File: src/rtl/snake_pkg.sv
// Shared types and helpers for the snake game engine: direction and state
// encodings plus the coordinate-step arithmetic.
package snake_pkg;

    typedef enum logic [1:0] {
        UP,
        DOWN,
        LEFT,
        RIGHT
    } dir_e;

    typedef enum logic [1:0] {
        PLAY,
        PLACE,
        DEAD,
        WIN
    } state_e;

    // Widest axis the step helper supports; callers use only GRID_BITS of it.
    localparam int AXIS_W = 16;

    typedef struct packed {
        logic              off;
        logic [AXIS_W-1:0] x;
        logic [AXIS_W-1:0] y;
    } step_t;

    function automatic logic is_reverse(input dir_e a, input dir_e b);
        return (a == UP    && b == DOWN) || (a == DOWN  && b == UP) ||
               (a == LEFT  && b == RIGHT) || (a == RIGHT && b == LEFT);
    endfunction

    // Move one cell in direction d on a 2^gbits grid. With wrap set the
    // result folds modulo the grid size; otherwise off flags an edge exit.
    function automatic step_t step(input logic [AXIS_W-1:0] x,
                                   input logic [AXIS_W-1:0] y,
                                   input dir_e              d,
                                   input int                gbits,
                                   input logic              wrap);
        int    nx;
        int    ny;
        int    g;
        step_t r;
        g  = 1 << gbits;
        nx = int'(x);
        ny = int'(y);
        case (d)
            UP:      ny = ny - 1;
            DOWN:    ny = ny + 1;
            LEFT:    nx = nx - 1;
            default: nx = nx + 1;
        endcase
        r.off = !wrap && (nx < 0 || nx >= g || ny < 0 || ny >= g);
        r.x   = AXIS_W'(nx & (g - 1));
        r.y   = AXIS_W'(ny & (g - 1));
        return r;
    endfunction

endpackage

File: src/rtl/snake_occupancy.sv
// Combinational hit test: does coord_i match any of the first upto_i
// segments of the flattened body?
module snake_occupancy
#(
    parameter int CW      = 8,
    parameter int MAX_LEN = 16,
    parameter int LW      = 5
) (
    input  logic [CW-1:0]         coord_i,
    input  logic [MAX_LEN*CW-1:0] segs_i,
    input  logic [LW-1:0]         upto_i,
    output logic                  hit_o
);

    // Compare against every segment below the length mask.
    always_comb begin
        hit_o = 1'b0;
        for (int i = 0; i < MAX_LEN; i++) begin
            if (LW'(i) < upto_i && segs_i[i*CW +: CW] == coord_i) begin
                hit_o = 1'b1;
            end
        end
    end

endmodule

File: src/rtl/snake_core.sv
// Snake game engine: body, apple, score and direction state, advanced one
// grid step per tick, with collision-checked apple placement.
module snake_core
    import snake_pkg::*;
#(
    parameter int                     GRID_BITS = 4,
    parameter int                     MAX_LEN   = 16,
    parameter int                     INIT_LEN  = 3,
    parameter bit                     WRAP      = 1'b0,
    parameter logic [2*GRID_BITS-1:0] BARRIER   = 8'h44
) (
    input  logic                               clk,
    input  logic                               rst,
    input  logic                               tick,
    input  logic                               up,
    input  logic                               down,
    input  logic                               left,
    input  logic                               right,
    input  logic [2*GRID_BITS-1:0]             rnd,
    output logic [MAX_LEN*2*GRID_BITS-1:0]     snake,
    output logic [$clog2(MAX_LEN+1)-1:0]       length,
    output logic [2*GRID_BITS-1:0]             apple,
    output logic [2*GRID_BITS-1:0]             barrier,
    output logic [$clog2(MAX_LEN+1)-1:0]       score,
    output logic                               score_flag,
    output logic                               dead_flag,
    output logic                               win_flag
);

    localparam int CW = 2 * GRID_BITS;
    localparam int LW = $clog2(MAX_LEN + 1);
    localparam int C  = 1 << (GRID_BITS - 1);
    localparam int G  = 1 << GRID_BITS;

    typedef logic [CW-1:0] coord_t;

    state_e          state_q, state_d;
    dir_e            dir_q, dir_d;
    dir_e            pend_q, pend_d;
    logic            hold_q, hold_d;
    coord_t          body_q [MAX_LEN];
    coord_t          body_d [MAX_LEN];
    logic [LW-1:0]   length_q, length_d;
    logic [LW-1:0]   score_q, score_d;
    coord_t          apple_q, apple_d;
    logic            score_flag_q, score_flag_d;
    logic            dead_q, dead_d;
    logic            win_q, win_d;

    logic [MAX_LEN*CW-1:0] body_flat;
    dir_e            req;
    logic            btn_any;
    step_t           st;
    coord_t          nh;
    logic            eat;
    logic            dies;
    logic            nh_hit;
    logic            rnd_hit;
    logic [LW-1:0]   upto_nh;
    logic [LW-1:0]   new_len;
    logic            unused_step_bits;

    // Next head follows the latched request, which becomes the committed direction on the step.
    assign st = step(AXIS_W'(body_q[0][CW-1:GRID_BITS]), AXIS_W'(body_q[0][GRID_BITS-1:0]),
                     pend_q, GRID_BITS, WRAP);
    assign nh = {st.x[GRID_BITS-1:0], st.y[GRID_BITS-1:0]};
    assign unused_step_bits = ^{st.x[AXIS_W-1:GRID_BITS], st.y[AXIS_W-1:GRID_BITS]};

    assign eat     = (nh == apple_q);
    // The tail vacates its cell unless the snake grows, so it only blocks when eating.
    assign upto_nh = eat ? length_q : length_q - LW'(1);
    assign dies    = st.off || (nh == BARRIER) || nh_hit;

    snake_occupancy #(.CW(CW), .MAX_LEN(MAX_LEN), .LW(LW)) u_occ_head (
        .coord_i (nh),
        .segs_i  (body_flat),
        .upto_i  (upto_nh),
        .hit_o   (nh_hit)
    );

    snake_occupancy #(.CW(CW), .MAX_LEN(MAX_LEN), .LW(LW)) u_occ_rnd (
        .coord_i (rnd),
        .segs_i  (body_flat),
        .upto_i  (length_q),
        .hit_o   (rnd_hit)
    );

    // Highest-priority button request: up > down > left > right.
    always_comb begin
        btn_any = up | down | left | right;
        if (up)        req = UP;
        else if (down) req = DOWN;
        else if (left) req = LEFT;
        else           req = RIGHT;
    end

    // Next-state logic for the game FSM and all datapath registers.
    always_comb begin
        // NOTE: every variable gets its default first so no path leaves one unassigned (no latches).
        state_d      = state_q;
        dir_d        = dir_q;
        pend_d       = pend_q;
        hold_d       = hold_q;
        body_d       = body_q;
        length_d     = length_q;
        score_d      = score_q;
        apple_d      = apple_q;
        score_flag_d = 1'b0;
        dead_d       = dead_q;
        win_d        = win_q;
        new_len      = length_q;

        case (state_q)
            PLAY: begin
                if (tick || hold_q) begin
                    hold_d = 1'b0;
                    dir_d  = pend_q;
                    if (dies) begin
                        state_d = DEAD;
                        dead_d  = 1'b1;
                    end else begin
                        new_len   = eat ? length_q + LW'(1) : length_q;
                        length_d  = new_len;
                        body_d[0] = nh;
                        for (int i = 1; i < MAX_LEN; i++) begin
                            body_d[i] = (LW'(i) < new_len) ? body_q[i-1] : '0;
                        end
                        if (eat) begin
                            score_d      = score_q + LW'(1);
                            score_flag_d = 1'b1;
                            if (new_len == LW'(MAX_LEN)) begin
                                state_d = WIN;
                                win_d   = 1'b1;
                            end else begin
                                state_d = PLACE;
                            end
                        end
                    end
                end
            end
            PLACE: begin
                if (tick) hold_d = 1'b1;
                if (!rnd_hit && rnd != BARRIER) begin
                    apple_d = rnd;
                    state_d = PLAY;
                end
            end
            default: ;
        endcase

        // Filter against the direction that will be committed after this edge.
        if ((state_q == PLAY || state_q == PLACE) && btn_any && !is_reverse(req, dir_d)) begin
            pend_d = req;
        end
    end

    // State register with asynchronous active-low reset.
    always_ff @(posedge clk or negedge rst) begin
        if (!rst) begin
            // NOTE: non-blocking assignments in every sequential block keep register updates order-independent.
            state_q      <= PLAY;
            dir_q        <= RIGHT;
            pend_q       <= RIGHT;
            hold_q       <= 1'b0;
            length_q     <= LW'(INIT_LEN);
            score_q      <= '0;
            apple_q      <= {GRID_BITS'(G - 3), GRID_BITS'(C)};
            score_flag_q <= 1'b0;
            dead_q       <= 1'b0;
            win_q        <= 1'b0;
            // NOTE: the body array is reset too, since it drives the display directly and must start defined.
            for (int i = 0; i < MAX_LEN; i++) begin
                body_q[i] <= (i < INIT_LEN) ? {GRID_BITS'(C - i), GRID_BITS'(C)} : '0;
            end
        end else begin
            state_q      <= state_d;
            dir_q        <= dir_d;
            pend_q       <= pend_d;
            hold_q       <= hold_d;
            length_q     <= length_d;
            score_q      <= score_d;
            apple_q      <= apple_d;
            score_flag_q <= score_flag_d;
            dead_q       <= dead_d;
            win_q        <= win_d;
            for (int i = 0; i < MAX_LEN; i++) begin
                body_q[i] <= body_d[i];
            end
        end
    end

    // Flatten the body registers; unused slices are held at zero.
    always_comb begin
        for (int i = 0; i < MAX_LEN; i++) begin
            body_flat[i*CW +: CW] = body_q[i];
        end
    end

    assign snake      = body_flat;
    assign length     = length_q;
    assign apple      = apple_q;
    assign barrier    = BARRIER;
    assign score      = score_q;
    assign score_flag = score_flag_q;
    assign dead_flag  = dead_q;
    assign win_flag   = win_q;

endmodule

File: config.mk
export PLATFORM = ihp-sg13g2
export DESIGN_NAME = snake_core
export DESIGN_NICKNAME = d
export VERILOG_FILES = /design/src/rtl/snake_pkg.sv /design/src/rtl/snake_occupancy.sv /design/src/rtl/snake_core.sv
export SDC_FILE = /design/constraint.sdc
export NUM_CORES = 1
export LEC_CHECK = 0
export ABC_CLOCK_PERIOD_IN_PS = 4900
export BUFFER_PORTS_ARGS = -buffer_cell sg13g2_buf_2
export CAP_MARGIN = 40
export CORE_ASPECT_RATIO = 0.7
export CORE_MARGIN = 30
export CORE_UTILIZATION = 64
export CTS_CLUSTER_DIAMETER = 120
export CTS_CLUSTER_SIZE = 7
export DETAILED_ROUTE_END_ITERATION = 10
export PLACE_DENSITY = 0.95
export SYNTH_ARGS = -nofsm -noshare
export SYNTH_HDL_FRONTEND = slang
export SYNTH_HIERARCHICAL = 1
export SYNTH_SLANG_ARGS = --single-unit
File: constraint.sdc
create_clock -name clk -period 4.9 [get_ports clk]
set_input_delay 0.98 -clock clk [delete_from_list [all_inputs] [get_ports clk]]
set_output_delay 0.98 -clock clk [all_outputs]
set_load 0.03 [all_outputs]
---- Word level (Yosys, flattened, before mapping) ----
Index checks and enable logic that the tools add are counted.
storage, ports and cells
  register bits after elaboration ......... 156
  input port bits ......................... 15
  output and inout bits ................... 157
  logic and storage cells ................. 270
cells by class
  add/sub/neg operators ................... 7
  $lt $le $gt $ge ......................... 51
  eq/ne operators ......................... 49
  multiplexer cells ....................... 69
  bitwise logic cells ..................... 4
  reductions and logical operators ........ 64
operators by type and width
  cell                                                                                   number
  8-bit equality test                                                                    33
  32-bit one-hot mux with 2 select lines                                                 2
  4-bit by 5-bit < comparator with 1-bit output (first input constant)                   24
  8-bit two-way mux                                                                      15
  32-bit by 6-bit greater-or-equal comparator with 1-bit output (second input constant)  2
  32-bit by 1-bit < comparator with 1-bit output (second input constant)                 2
  3-bit by 5-bit < comparator with 1-bit output (first input constant)                   12
  1-bit logical AND                                                                      39
  1-bit two-way mux                                                                      39
  2-bit by 5-bit < comparator with 1-bit output (first input constant)                   6
  1-bit by 5-bit < comparator with 1-bit output (first input constant)                   5
  2-bit two-way mux                                                                      9
  4-bit by 1-bit adder with 5-bit output (second input constant)                         2
  5-bit by 1-bit adder with 5-bit output (second input constant)                         2
  2-bit equality test (second input constant)                                            5
  1-bit logical OR                                                                       10
  5-bit two-way mux                                                                      2
  4-bit by 1-bit subtractor with 5-bit output (second input constant)                    2
  3-bit AND reduction                                                                    3
  2-bit by 1-bit equality test with 1-bit output (second input constant)                 4
  8-bit by 7-bit equality test with 1-bit output (second input constant)                 1
  2-bit zero test                                                                        4
  8-bit by 7-bit inequality test with 1-bit output (second input constant)               1
  4-bit AND reduction                                                                    2
  13 further kinds                                                                       18

---- Depth between registers and ports, before layout ----
Gate-level depths: netlist of run 1.
  depth after elaboration ................. 27
  mapped depth ............................ 27
  gate-level depth less buffers ........... 20

---- By module ----
Netlist of run 1, hierarchy kept.
by module, submodules not included
  module                        times used  cells each  area an instance (µm²)  sequential area each (µm²)
  snake_core                    1           840         14099.1                 7642.3
  snake_occupancy (u_occ_rnd)   1           222         3131.6                  0.0
  snake_occupancy (u_occ_head)  1           221         3062.6                  0.0

---- Least setup slack after synthesis of run 1 ----
OpenSTA, ideal clock, no wires.
  path type ............................... reg-to-reg
  start point ............................. reg body_q (netlist bit snake[1])
  end point ............................... reg body_q (netlist bit snake[15])
  library setup time ...................... 0.130 ns
  arrival time ............................ 3.140 ns
  required time ........................... 4.770 ns
  setup slack ............................. 1.630 ns
  stages on the path, launching flop included .. 27
  buffers on the path ..................... 8
  period minus slack after synthesis ...... 3.270 ns
  cell sequence ........................... dfrbpq_1 -> buf_16 -> and2_2 -> a22oi_1 -> buf_4 -> o21ai_1 -> nand4_1 -> or4_2 -> buf_8 -> buf_2 -> nand2_1 -> nor3_1 -> xnor2_1 -> buf_8 -> nor2_2 -> nand2b_1 -> o21ai_1 -> o21ai_1 -> a22oi_1 -> nand4_1 -> nand2b_1 -> a221oi_1 -> buf_1 -> buf_2 -> buf_1 -> nand4_1 -> o21ai_1
between the ends
  longest elaborated chain between the ends .. 25
  elaborated cells on any way between the ends .. 81
  classes of those cells .................. 2 x add/sub; 19 x order compare; 18 x eq/ne; 20 x mux; 1 x bitwise; 21 x reduce/logical
RTL lines
  what                                                                                                   line                              text
  start, declared                                                                                        snake_core.sv:41                  coord_t body_q [MAX_LEN];
  start signal, assigned by index                                                                        snake_core.sv:173                 body_q[i] <= (i < INIT_LEN) ? {GRID_BITS'(C - i), GRID_BITS'(C)} : '0;
  start signal, assigned by index                                                                        snake_core.sv:187                 body_q[i] <= body_d[i];
  4-bit by 1-bit adder with 5-bit output or 4-bit by 1-bit subtractor with 5-bit output (tied branches)  snake_pkg.sv:49, snake_pkg.sv:48
  32-bit one-hot mux with 2 select lines (*)                                                             snake_pkg.sv:47                   case (d)
  8-bit equality test (*)                                                                                snake_core.sv:69                  assign eat = (nh == apple_q);
  5-bit two-way mux (*)                                                                                  snake_core.sv:71                  assign upto_nh = eat ? length_q : length_q - LW'(1);
  via upto_nh[4]                                                                                         snake_core.sv:59                  logic [LW-1:0] upto_nh;
  1-bit by 5-bit < comparator with 1-bit output                                                          snake_occupancy.sv:19             if (LW'(i) < upto_i && segs_i[i*CW +: CW] == coord_i) begin
  1-bit logical AND                                                                                      snake_occupancy.sv:19
  1-bit two-way mux (15 in a row)                                                                        snake_occupancy.sv:19
  1-bit two-way mux (*)                                                                                  snake_occupancy.sv:19
  via nh_hit                                                                                             snake_core.sv:57                  logic nh_hit;
  1-bit logical OR (*)                                                                                   snake_core.sv:72                  assign dies = st.off || (nh == BARRIER) || nh_hit;
  1-bit NOT (no line) (*)                                                                                n/a
  3-bit AND reduction (no line) (*)                                                                      n/a
The timed path passes the listed nets; every way through them passes the cells marked *.
A chain may end at the register's enable or synchronous reset.

---- Worst setup path after layout of run 1 ----
  start point ............................. reg pend_q[0]
  end point ............................... reg body_q (netlist bit snake[49])
between the ends
  longest elaborated chain between the ends .. 26
  elaborated cells on any way between the ends .. 87
  classes of those cells .................. 21 x order compare; 20 x eq/ne; 21 x mux; 1 x bitwise; 24 x reduce/logical
RTL lines
  what                                                                               line                   text
  start, declared                                                                    snake_core.sv:39       dir_e pend_q, pend_d;
  start signal, assigned                                                             snake_core.sv:178      pend_q <= pend_d;
  2-bit by 1-bit equality test with 1-bit output or 2-bit zero test (tied branches)  snake_pkg.sv:47
  2-bit OR reduction (no line)                                                       n/a
  32-bit one-hot mux with 2 select lines                                             snake_pkg.sv:47
  8-bit equality test (*)                                                            snake_core.sv:69
  5-bit two-way mux (*)                                                              snake_core.sv:71
  via upto_nh[3]                                                                     snake_core.sv:59
  1-bit by 5-bit < comparator with 1-bit output                                      snake_occupancy.sv:19
  1-bit logical AND                                                                  snake_occupancy.sv:19
  1-bit two-way mux (15 in a row)                                                    snake_occupancy.sv:19
  1-bit two-way mux (*)                                                              snake_occupancy.sv:19
  via nh_hit                                                                         snake_core.sv:57
  1-bit logical OR (*)                                                               snake_core.sv:72
  1-bit NOT (no line) (*)                                                            n/a
  3-bit AND reduction (no line) (*)                                                  n/a
Marks and branches as above.

==> impl_results.md, run 1 <==
* TNS Setup at 0 ns
* Pwr dens at 145 nW/um^2
* Pre-CTS WS at 0.752 ns
* Syn Inst Count at 1283
* Vias in the first global route at 10400
* Root Buffer: buf_8
* Wire length on Metal3 at 24.2 mm
* Hold path start: win_flag$_DFFE_PN0P_
* Final hold slack at 0.286 ns
* Die Span Y at 209 um
* Core ar. at 31300 sq um
* Post-CTS Setup Inserts at 0
* CTS tree: built
* DRC at 0
* Critical path class: flop to flop
* Clock tree buffer depth at 3
* Tightest Pin Transition at 0.658 ns
* Synthesized area at 20300 sq um
* Routed length on Metal4 at 5.45 mm
* Final worst-path cycle share at 0.917
* Worst hold stages at 1
* Routed Antenna Nets at 0
* CTS clk-pin slew, worst paths at 0.03 ns
* Max Fclk at 223 MHz
* Ports at 172
* Die X at 273 um
* CP Capture Type: flop
* # resized after CTS at 0
* CP Data Required Time at 5.13 ns
* Largest net degree at the start of global routing at 17
* Final Power at 3.26 mW
* Share of layout cells above drive strength 1 at 0.151
* Via count at 11000
* Final GP Congestion at 0.583
* Worst setup margin at 0.406 ns
* FILL cells at 1335
* CTS H-tree lvls at 5
* Vias per inst at 7.21
* Num rows at 39
* Arr. time, crit path at 4.73 ns
* Max-cap violations at 0
* Gate power share at 0.037
* NumNets Final at 1535
* Yosys cell types at 41
* Share of the synthesized area in the top cell type at 0.377
* WL final at 55.0 mm
* Final slew viol count at 0
* Pint at 2.72 mW
* RSZ-0062 raised after global routing: no
* Total CTS buffers at 49
* Cells taking the most area after synthesis: dfrbpq_1 (38%), xnor2_1 (11%), xor2_1 (10%)
* Worst Hold Class: flop to flop
* Status: complete, but fails checks
* Crit path max fanout at 8
* Part of the power in registers at 0.528
* Post-layout minimum cycle time at 4.49 ns
* Clock share of power at 0.435
* Antenna violations before repair at 0
* Final Setup Violations at 0
* Cell with the most instances after synthesis: nand2_1
* Clock Latency Late Sink at 0.40 ns
* Synth Flop Type: dfrbpq_1
* Cell taking the most area after synthesis: dfrbpq_1
* ANT cells at 0
* Seq/Total Area, Yosys at 0.377
* First-pass GRT wire length at 80.9 mm
* Leakage at 716 nW
* DRT iter0 DRCs at 1112
* Sw Share at 0.164
* Total Routing Usage GR at 0.123
* Synth Warn # at 5
* Hpwl dp at 41.5 mm
* Port bufs at 163
* Clk sink count at 156
* WL per Instance at 36.1 um
* Synth cell count leaders: nand2_1 (189), xnor2_1 (157), dfrbpq_1 (156)
* TAP cells at 0
* First-pass DRT Iterations at 4
* Final hold violations at 0
* Worst R2R End: snake[49]$_DFFE_PN0P_
* R2R setup slack at 0.41 ns
* Clock Skew at 0.0357 ns
* Synth Area per Inst at 15.8 sq um
* Total gr overflow at 0
* Net switching power at 533 uW
* Number of buffers inserted by hold repair at cts at 0
* Max-slew headroom at 0.738
* R2R Path Start: pend_q[0]$_DFFE_PN1P_
* Seq cells post-synth at 156
* Max-fanout violation count at 1
* Failing checks: fanout limit
* Metal2 Routed Length at 24.8 mm
* Worst Hold End: win_flag$_DFFE_PN0P_
* Area grow syn2layout at 11.0%
* Die footprint at 57000 sq um
* CP Launch Type: flop
* Worst vdd ir at 8.00 mV
* FF-to-FF path depth at 25
* Initial core utilization at 0.649
worst max-delay path: stages, from the launching register on:
cell and delay [ns]:
dfrbpq_1 0.26, buf_1 0.21, nor2b_2 0.16, a22oi_1 0.17, o21ai_1 0.18, nand4_1 0.29, or4_2 0.37, nand2_1 0.11
nor2_1 0.07, xnor2_1 0.19, nor2_2 0.16, nand2b_1 0.16, a21oi_1 0.12, nor3_1 0.09, nor3_1 0.13, nand4_1 0.25
nand2b_1 0.17, a21oi_1 0.12, o21ai_1 0.17, buf_1 0.18, buf_1 0.18, buf_1 0.16, buf_1 0.17, buf_1 0.14
nand2_1 0.07, o21ai_1 0.05
power groups by stage:
| stage | combinational [mW] | clock, mW | sequential [mW] |
|---|---|---|---|
| finish | 0.122 | 1.42 | 1.72 |
| global route | 0.129 | 1.48 | 1.72 |
| CTS | 0.119 | 1.41 | 1.72 |
| detailed placement | 0.117 | 0 | 1.73 |
| global placement | 0.112 | 0 | 1.73 |
| floorplan | 0.0789 | 0 | 1.74 |
cells by family (layout without fill, tap and decap cells):
logic type	after synthesis	count (layout)	synth area share
other	2	8	0.000715
DFF	156	156	0.377
and+or+nand+nor	460	460	0.202
AOI/OAI and AO/OA	194	194	0.0930
buffers and inverters	154	387	0.0981
muxes	16	16	0.0143
xor gates and xnor gates	301	301	0.215
sequential cells by signal (all words and copies together) (netlist names):
name	cells
dead_flag	1
pend_q	2
snake	128
win_flag	1
apple	8
score_flag	1
state_q	2
dir_q	2
length	5
score	5
hold_q	1
through the flow:
stage | std cells | util | cell area [sq um]
detailed placement | 1469 | 0.671 | 21000
global route | 1522 | 0.720 | 22500
global placement | 1469 | 0.671 | 21000
CTS | 1522 | 0.720 | 22500
finish | 1522 | 0.720 | 22500
floorplan | 1289 | - | 20300
cell usage in the layout (no fill, tap or decap), drive strengths merged, types with 5 or more instances in the layout:
master,n
a22oi,20
nand4,63
or4,6
tielo,6
nand2,190
nand3,44
nor2b,10
a21o,18
inv,50
a21oi,22
nor2,35
nor3,28
and3,6
mux2,16
xor2,144
dfrbpq,156
o21ai,129
a221oi,5
and2,25
nand2b,8
xnor2,157
nor4,39
buf,337
metal layers:
metal	up-vias	GRT usage	part of all wire
Metal5	-	0.00213	0.011
Metal4	52	0.0129	0.099
Metal3	912	0.198	0.44
Metal2	5102	0.290	0.45
Metal1	4912	-	-
cell type report:
| cell class | count | area, sq um | share of cell area |
|---|---|---|---|
| Clock buffer | 49 | 1500 | 0.0668 |
| Clock inverter | 4 | 21.8 | 0.000967 |
| Inverter | 46 | 258 | 0.0114 |
| Multi-Input combinational cell | 971 | 10600 | 0.473 |
| Sequential cell | 156 | 7640 | 0.339 |
| Tie cell | 8 | 58.1 | 0.00258 |
| Timing Repair Buffer | 288 | 2390 | 0.106 |
how the worst max path moves through the flow:
stage / startpoint / end / slack (ns) / depth (start not counted)
floorplan: snake[1]$_DFFE_PN0P_ / snake[15]$_DFFE_PN0P_ / 1.63 / 26
global placement: pend_q[0]$_DFFE_PN1P_ / snake[87]$_DFFE_PN0P_ / 1.00 / 23
detailed placement: snake[0]$_DFFE_PN0P_ / snake[49]$_DFFE_PN0P_ / 0.75 / 25
CTS: pend_q[0]$_DFFE_PN1P_ / snake[63]$_DFFE_PN0P_ / 0.67 / 25
global route: snake[0]$_DFFE_PN0P_ / snake[63]$_DFFE_PN0P_ / 0.23 / 25
finish: pend_q[0]$_DFFE_PN1P_ / snake[49]$_DFFE_PN0P_ / 0.41 / 25
Power figures use the tool's default switching activity.
==> run 2: changes to the inputs <==
- ABC_CLOCK_PERIOD_IN_PS: 4900 -> 5350
- MAX_ROUTING_LAYER: default -> Metal4
- clock period: 4.9 -> 5.35 ns (I/O delays scaled with it)
==> run 2 against run 1 <==
- the run still ends with fanout limit unresolved
- combinational power decreased by 9%
- sequential power down 9%
- cell area rose by 0.13%
- critical path type unchanged
==> impl_results.md, run 2 (synthesis results as in run 1) <==
* Status: complete, but fails checks
* Failing checks: fanout limit
* Gate power share at 0.037 (about the same)
* Leakage at 718 nW (+0.34%)
* Post-layout minimum cycle time at 4.53 ns (+0.0344 ns)
* Worst vdd ir at 5.39 mV (-33%)
* CP Capture Type: flop
* Port bufs at 163 (unchanged)
* Commonest cells after routing, fill and taps aside: nand2_1 (189), buf_2 (164), xnor2_1 (157)
* Most common cell after layout, fill and taps aside: nand2_1
* Arr. time, crit path at 4.76 ns (+0.03 ns)
* Tightest Pin Transition at 0.782 ns (+0.125 ns)
* Crit-path slowest cell: or4_2
* Final hold violations at 0 (unchanged)
* Final GP Congestion at 0.731 (+25%)
* Final worst-path cycle share at 0.846 (-0.0707)
* Via count at 10900 (-0.66%)
* CP Data Required Time at 5.58 ns (+0.45 ns)
* Net switching power at 489 uW (-8.3%)
* Final Power at 2.98 mW (-8.4%)
* Clock Latency Late Sink at 0.38 ns (-0.02 ns)
* First-pass GRT wire length at 82.1 mm (+1.4%)
* Die footprint at 57000 sq um (unchanged)
* Routed Antenna Nets at 0 (unchanged)
* # resized after CTS at 0 (unchanged)
* Final slew viol count at 0 (unchanged)
* Total gr overflow at 0 (unchanged)
* Clock tree buffer depth at 3 (unchanged)
* Die X at 273 um (unchanged)
* Share of layout cells above drive strength 1 at 0.151 (-0.000396)
* Clk sink count at 156 (unchanged)
* Max-cap violations at 0 (unchanged)
* Root Buffer: buf_8
* Design area at 22500 sq um (+0.13%)
* Crit path max fanout at 8 (unchanged)
* Total CTS buffers at 49 (unchanged)
* Worst R2R End: snake[58]$_DFFE_PN0P_
* Initial core utilization at 0.649 (unchanged)
* Clock Skew at 0.00797 ns (-0.0277 ns)
* Top cell by count, worst path: buf_1
* CTS tree: built
* Worst Hold End: score[4]$_DFFE_PN0P_
* Final Setup Violations at 0 (unchanged)
* R2R Path Start: snake[0]$_DFFE_PN0P_
* Max-slew headroom at 0.688 (-0.0497)
* Worst hold stages at 1 (unchanged)
* Largest net degree at the start of global routing at 17 (unchanged)
* Worst Hold Class: flop to flop
* FF-to-FF path depth at 26 (+4.0%)
* Max Fclk at 221 MHz (-0.76%)
* Pwr dens at 132 nW/um^2 (-8.6%)
* Vias per inst at 7.15 (-0.93%)
* Buffers and inverters on the worst path at 7 (+1)
* Max-fanout violation count at 1 (unchanged)
* WL final at 55.2 mm (+0.43%)
* Cell depth of the worst setup path at 26 (+4.0%)
* Pre-CTS WS at 1.09 ns (+0.342 ns)
* Placed cell areas at 21000 sq um (+0.14%)
* CP Launch Type: flop
* Clock share of power at 0.435 (about the same)
* Post-CTS Setup Inserts at 0 (unchanged)
* Number of buffers inserted by hold repair at cts at 0 (unchanged)
* Crit path largest cell delay at 0.36 ns (about the same)
* Hpwl dp at 41.7 mm (+0.63%)
* Part of the power in registers at 0.528 (about the same)
* CTS H-tree lvls at 5 (unchanged)
* Hold path start: score[4]$_DFFE_PN0P_
* Largest register FFs at 128 (unchanged)
* Vias in the first global route at 10400 (+0.12%)
* Worst setup margin at 0.821 ns (+0.416 ns)
* NumNets Final at 1539 (+0.26%)
* Pint at 2.49 mW (-8.5%)
* WL per Instance at 36.2 um (+0.17%)
* Ports at 172 (unchanged)
* Core ar. at 31300 sq um (unchanged)
* RSZ-0062 raised after global routing: no
* DRC at 0 (unchanged)
* Sw Share at 0.164 (+0.000261)
* Antenna violations before repair at 0 (unchanged)
* Area grow syn2layout at 11.1%
* ANT cells at 0 (unchanged)
* First-pass DRT Iterations at 6 (+2)
* Critical path class: flop to flop
* TAP cells at 0 (unchanged)
* Total Routing Usage GR at 0.171 (+0.0476)
* R2R setup slack at 0.82 ns (+0.42 ns)
* Final hold slack at 0.288 ns (+0.00263 ns)
* TNS Setup at 0 ns (unchanged)
* Family with the most delay on the worst path: simple AND/OR/NAND/NOR gates
* CTS clk-pin slew, worst paths at 0.03 ns (about the same)
* Num rows at 39 (unchanged)
* DRT iter0 DRCs at 1402 (+26%)
* Die Span Y at 209 um (unchanged)
## run 2: changes by cell type in the layout (fill, tap and decap cells not counted)
cell   previous run  this run
buf_1           124       128
## run 2: how the worst max path moves through the flow
stage                               from               endpoint
floorplan           snake[1]$_DFFE_PN0P_  snake[15]$_DFFE_PN0P_
global placement    snake[0]$_DFFE_PN0P_  snake[66]$_DFFE_PN0P_
detailed placement  snake[0]$_DFFE_PN0P_  snake[67]$_DFFE_PN0P_
CTS                 snake[1]$_DFFE_PN0P_  snake[58]$_DFFE_PN0P_
global route        snake[0]$_DFFE_PN0P_  snake[58]$_DFFE_PN0P_
finish              snake[0]$_DFFE_PN0P_  snake[58]$_DFFE_PN0P_
## run 2: power by group through the flow
stage | clock, mW | sequential [mW] | combinational, mW
finish | 1.30 | 1.57 | 0.111
global route | 1.35 | 1.58 | 0.118
CTS | 1.29 | 1.57 | 0.109
detailed placement | 0 | 1.59 | 0.107
global placement | 0 | 1.59 | 0.103
floorplan | 0 | 1.59 | 0.0723
## run 2: metrics by stage
step,util,instances
after global routing,0.721,1526
after CTS,0.721,1526
after detailed placement,0.672,1473
after global placement,0.672,1473
after floorplan,-,1289
final,0.721,1526
## run 2: area by class of cell
type                            count  area [sq um]
Sequential cell                   156          7640
Tie cell                            8          58.1
Timing Repair Buffer              292          2420
Fill cell                        1321          8730
Clock inverter                      4          21.8
Inverter                           46           258
Multi-Input combinational cell    971         10600
Clock buffer                       49          1500
## run 2: layer usage
layer,up-vias,routed length [um],GRT usage,share of wire
Metal5,-,0,-,0
Metal4,0,6120,0.0139,0.11
Metal3,955,24700,0.199,0.45
Metal1,4907,-,-,-
Metal2,5043,24400,0.294,0.44
==> run 3: changes to the inputs <==
- ABC_CLOCK_PERIOD_IN_PS: 5350 -> 4100
- CORE_UTILIZATION: 64 -> 54
- PLACE_DENSITY: 0.95 -> 0.87
- clock period: 5.35 -> 4.1 ns (I/O delays scaled with it)
==> run 3 against run 2 <==
- the flow still finishes with violations (fanout limit)
- critical endpoint is now snake[62]$_DFFE_PN0P_
- flip-flop and latch count is the same
- highest routed layer unchanged
- register-to-register slack lost 0.68 ns
- final cell count grew 0.85%
- routed wire length shrank 0.77%
==> impl_results.md, run 3 (synthesis results as in run 1) <==
* Area grow syn2layout at 11.8%
* Wire length on Metal3 at 26.1 mm (+5.8%)
* Crit path max fanout at 8 (unchanged)
* Num rows at 42 (+7.7%)
* Status: complete, but fails checks
* WL final at 54.8 mm (-0.77%)
* CP Launch Type: flop
* Vias in the first global route at 10100 (-3.5%)
* ANT cells at 0 (unchanged)
* FILL cells at 1839 (+39%)
* First-pass DRT Iterations at 5 (-1)
* Share of layout cells above drive strength 1 at 0.160 (+0.00912)
* Design area at 22700 sq um (+0.64%)
* Number of buffers inserted by hold repair at cts at 0 (unchanged)
* Max-cap violations at 0 (unchanged)
* Port bufs at 163 (unchanged)
* Antenna violations before repair at 0 (unchanged)
* Final hold slack at 0.283 ns (-0.00558 ns)
* WL per Instance at 35.6 um (-1.6%)
* Total Routing Usage GR at 0.150 (-0.0215)
* CTS H-tree lvls at 5 (unchanged)
* DRC at 0 (unchanged)
* Failing checks: fanout limit
* Initial core utilization at 0.553 (-0.0963)
* Die X at 292 um (+6.9%)
* Die Span Y at 222 um (+6.3%)
* Root Buffer: buf_8
* TAP cells at 0 (unchanged)
* R2R Path Start: pend_q[0]$_DFFE_PN1P_
* Final slew viol count at 0 (unchanged)
* Most common cell after layout, fill and taps aside: nand2_1
* NumNets Final at 1552 (+0.84%)
* Clock Latency Late Sink at 0.38 ns (about the same)
* Total CTS buffers at 49 (unchanged)
* Worst setup margin at 0.143 ns (-0.678 ns)
* Routed length on Metal4 at 3.82 mm (-38%)
* Pre-CTS WS at 0.332 ns (-0.762 ns)
* Clock tree buffer depth at 3 (unchanged)
* Core ar. at 36700 sq um (+17%)
* Max-slew headroom at 0.767 (+0.0792)
* Final Setup Violations at 0 (unchanged)
* Hold path start: score[4]$_DFFE_PN0P_
* Worst Hold Class: flop to flop
* DRT iter0 DRCs at 970 (-31%)
* Max Fclk at 253 MHz (+14%)
* Clk sink count at 156 (unchanged)
* Critical path class: flop to flop
* Ports at 172 (unchanged)
* Largest register FFs at 128 (unchanged)
* Final worst-path cycle share at 0.965 (+0.119)
* Routed Antenna Nets at 0 (unchanged)
* Final hold violations at 0 (unchanged)
* Clock Skew at 0.00706 ns (-0.000914 ns)
* Final GP Congestion at 0.726 (-0.70%)
* CP Data Required Time at 4.33 ns (-1.25 ns)
* CTS tree: built
* Largest net degree at the start of global routing at 17 (unchanged)
* Critical path origin: pend_q[0]$_DFFE_PN1P_
* CTS clk-pin slew, worst paths at 0.03 ns (about the same)
* Placed Cells at 1480 (+0.48%)
* Leakage at 1030 nW (+43%)
* Arr. time, crit path at 4.19 ns (-0.57 ns)
* Final std cells w/o fill at 1539 (+0.85%)
* Via count at 10600 (-3.1%)
* Placed cell areas at 21100 sq um (+0.41%)
* Die footprint at 64800 sq um (+14%)
* Worst vdd ir at 3.13 mV (-42%)
* Pwr dens at 171 nW/um^2 (+30%)
* Post-layout minimum cycle time at 3.96 ns (-0.572 ns)
* Vias per inst at 6.86 (-4.0%)
* Max-fanout violation count at 1 (unchanged)
* First-pass GRT wire length at 79.5 mm (-3.2%)
* Hpwl dp at 42.2 mm (+1.2%)
* Tightest Pin Transition at 0.584 ns (-0.199 ns)
* Total gr overflow at 0 (unchanged)
* Commonest cells after routing, fill and taps aside: nand2_1 (189), buf_2 (177), xnor2_1 (157)
* Metal2 Routed Length at 24.9 mm (+1.8%)
* CP Capture Type: flop
==> run 3: path summary, 6_finish.rpt <==
| path | to | slack (ns) | cells past startpoint |
|---|---|---|---|
| min | score[4]$_DFFE_PN0P_ | 0.28 | 1 |
| min in group asynchronous | snake[77]$_DFFE_PN0P_ | 0.69 | 1 |
| max | snake[62]$_DFFE_PN0P_ | 0.14 | 25 |
| max in group asynchronous | snake[125]$_DFFE_PN0P_ | 2.41 | 6 |
| max reg2reg | snake[62]$_DFFE_PN0P_ | 0.14 | 25 |
| min reg2reg | score[4]$_DFFE_PN0P_ | 0.28 | 1 |
==> run 3: metal layers <==
layer / GRT usage / part of all wire
Metal4: 0.00376 / 0.070
Metal3: 0.183 / 0.48
Metal5: - / 0
Metal2: 0.252 / 0.45
==> run 3: final cells by class <==
type | count | area, sq um | share of cell area
Clock inverter | 4 | 21.8 | 0.000959
Tie cell | 8 | 58.1 | 0.00256
Timing Repair Buffer | 305 | 2560 | 0.113
Clock buffer | 49 | 1500 | 0.0663
Inverter | 46 | 258 | 0.0114
Sequential cell | 156 | 7640 | 0.337
Multi-Input combinational cell | 971 | 10700 | 0.469
==> run 3: power by group <==
part / total, mW / internal [mW] / switching [mW]
sequential: 2.06 / 2.04 / 0.0115
clock: 1.69 / 1.16 / 0.531
combinational: 0.144 / 0.0497 / 0.0936
total: 3.89 / 3.25 / 0.636
==> run 3: worst max-delay path, cell delays in order, from the launching register on <==
cell	delay, ns
dfrbpq_1	0.25
buf_1	0.17
nor2b_2	0.08
a22oi_1	0.13
buf_2	0.13
o21ai_1	0.13
nand4_1	0.24
or4_2	0.36
nand2_1	0.12
nor2_1	0.07
xnor2_1	0.19
nor2_2	0.16
nand3_1	0.14
nand3_1	0.08
nand3_1	0.11
o21ai_1	0.12
nand4_1	0.13
buf_2	0.12
nand2b_1	0.10
a221oi_1	0.21
buf_8	0.17
buf_2	0.13
buf_4	0.13
buf_1	0.17
nand2_1	0.09
o21ai_1	0.10
==> run 3: through the flow <==
step,setup TNS (ns),power (mW),utilization
3_3_place_gp,0,2.21,0.575
6_report,0,3.89,0.618
3_5_place_dp,0,2.21,0.575
2_1_floorplan,0,2.17,-
4_1_cts,0,3.89,0.616
5_1_grt,-0.00353,3.97,0.618
==> run 3: what timing repair did <==
action / 4_1_cts / 5_1_grt
endpoints found under the setup margin: 0 / 73
setup buffers: 0 / 6
endpoints found under the hold margin: 0 / 0
resized for setup: 0 / 5
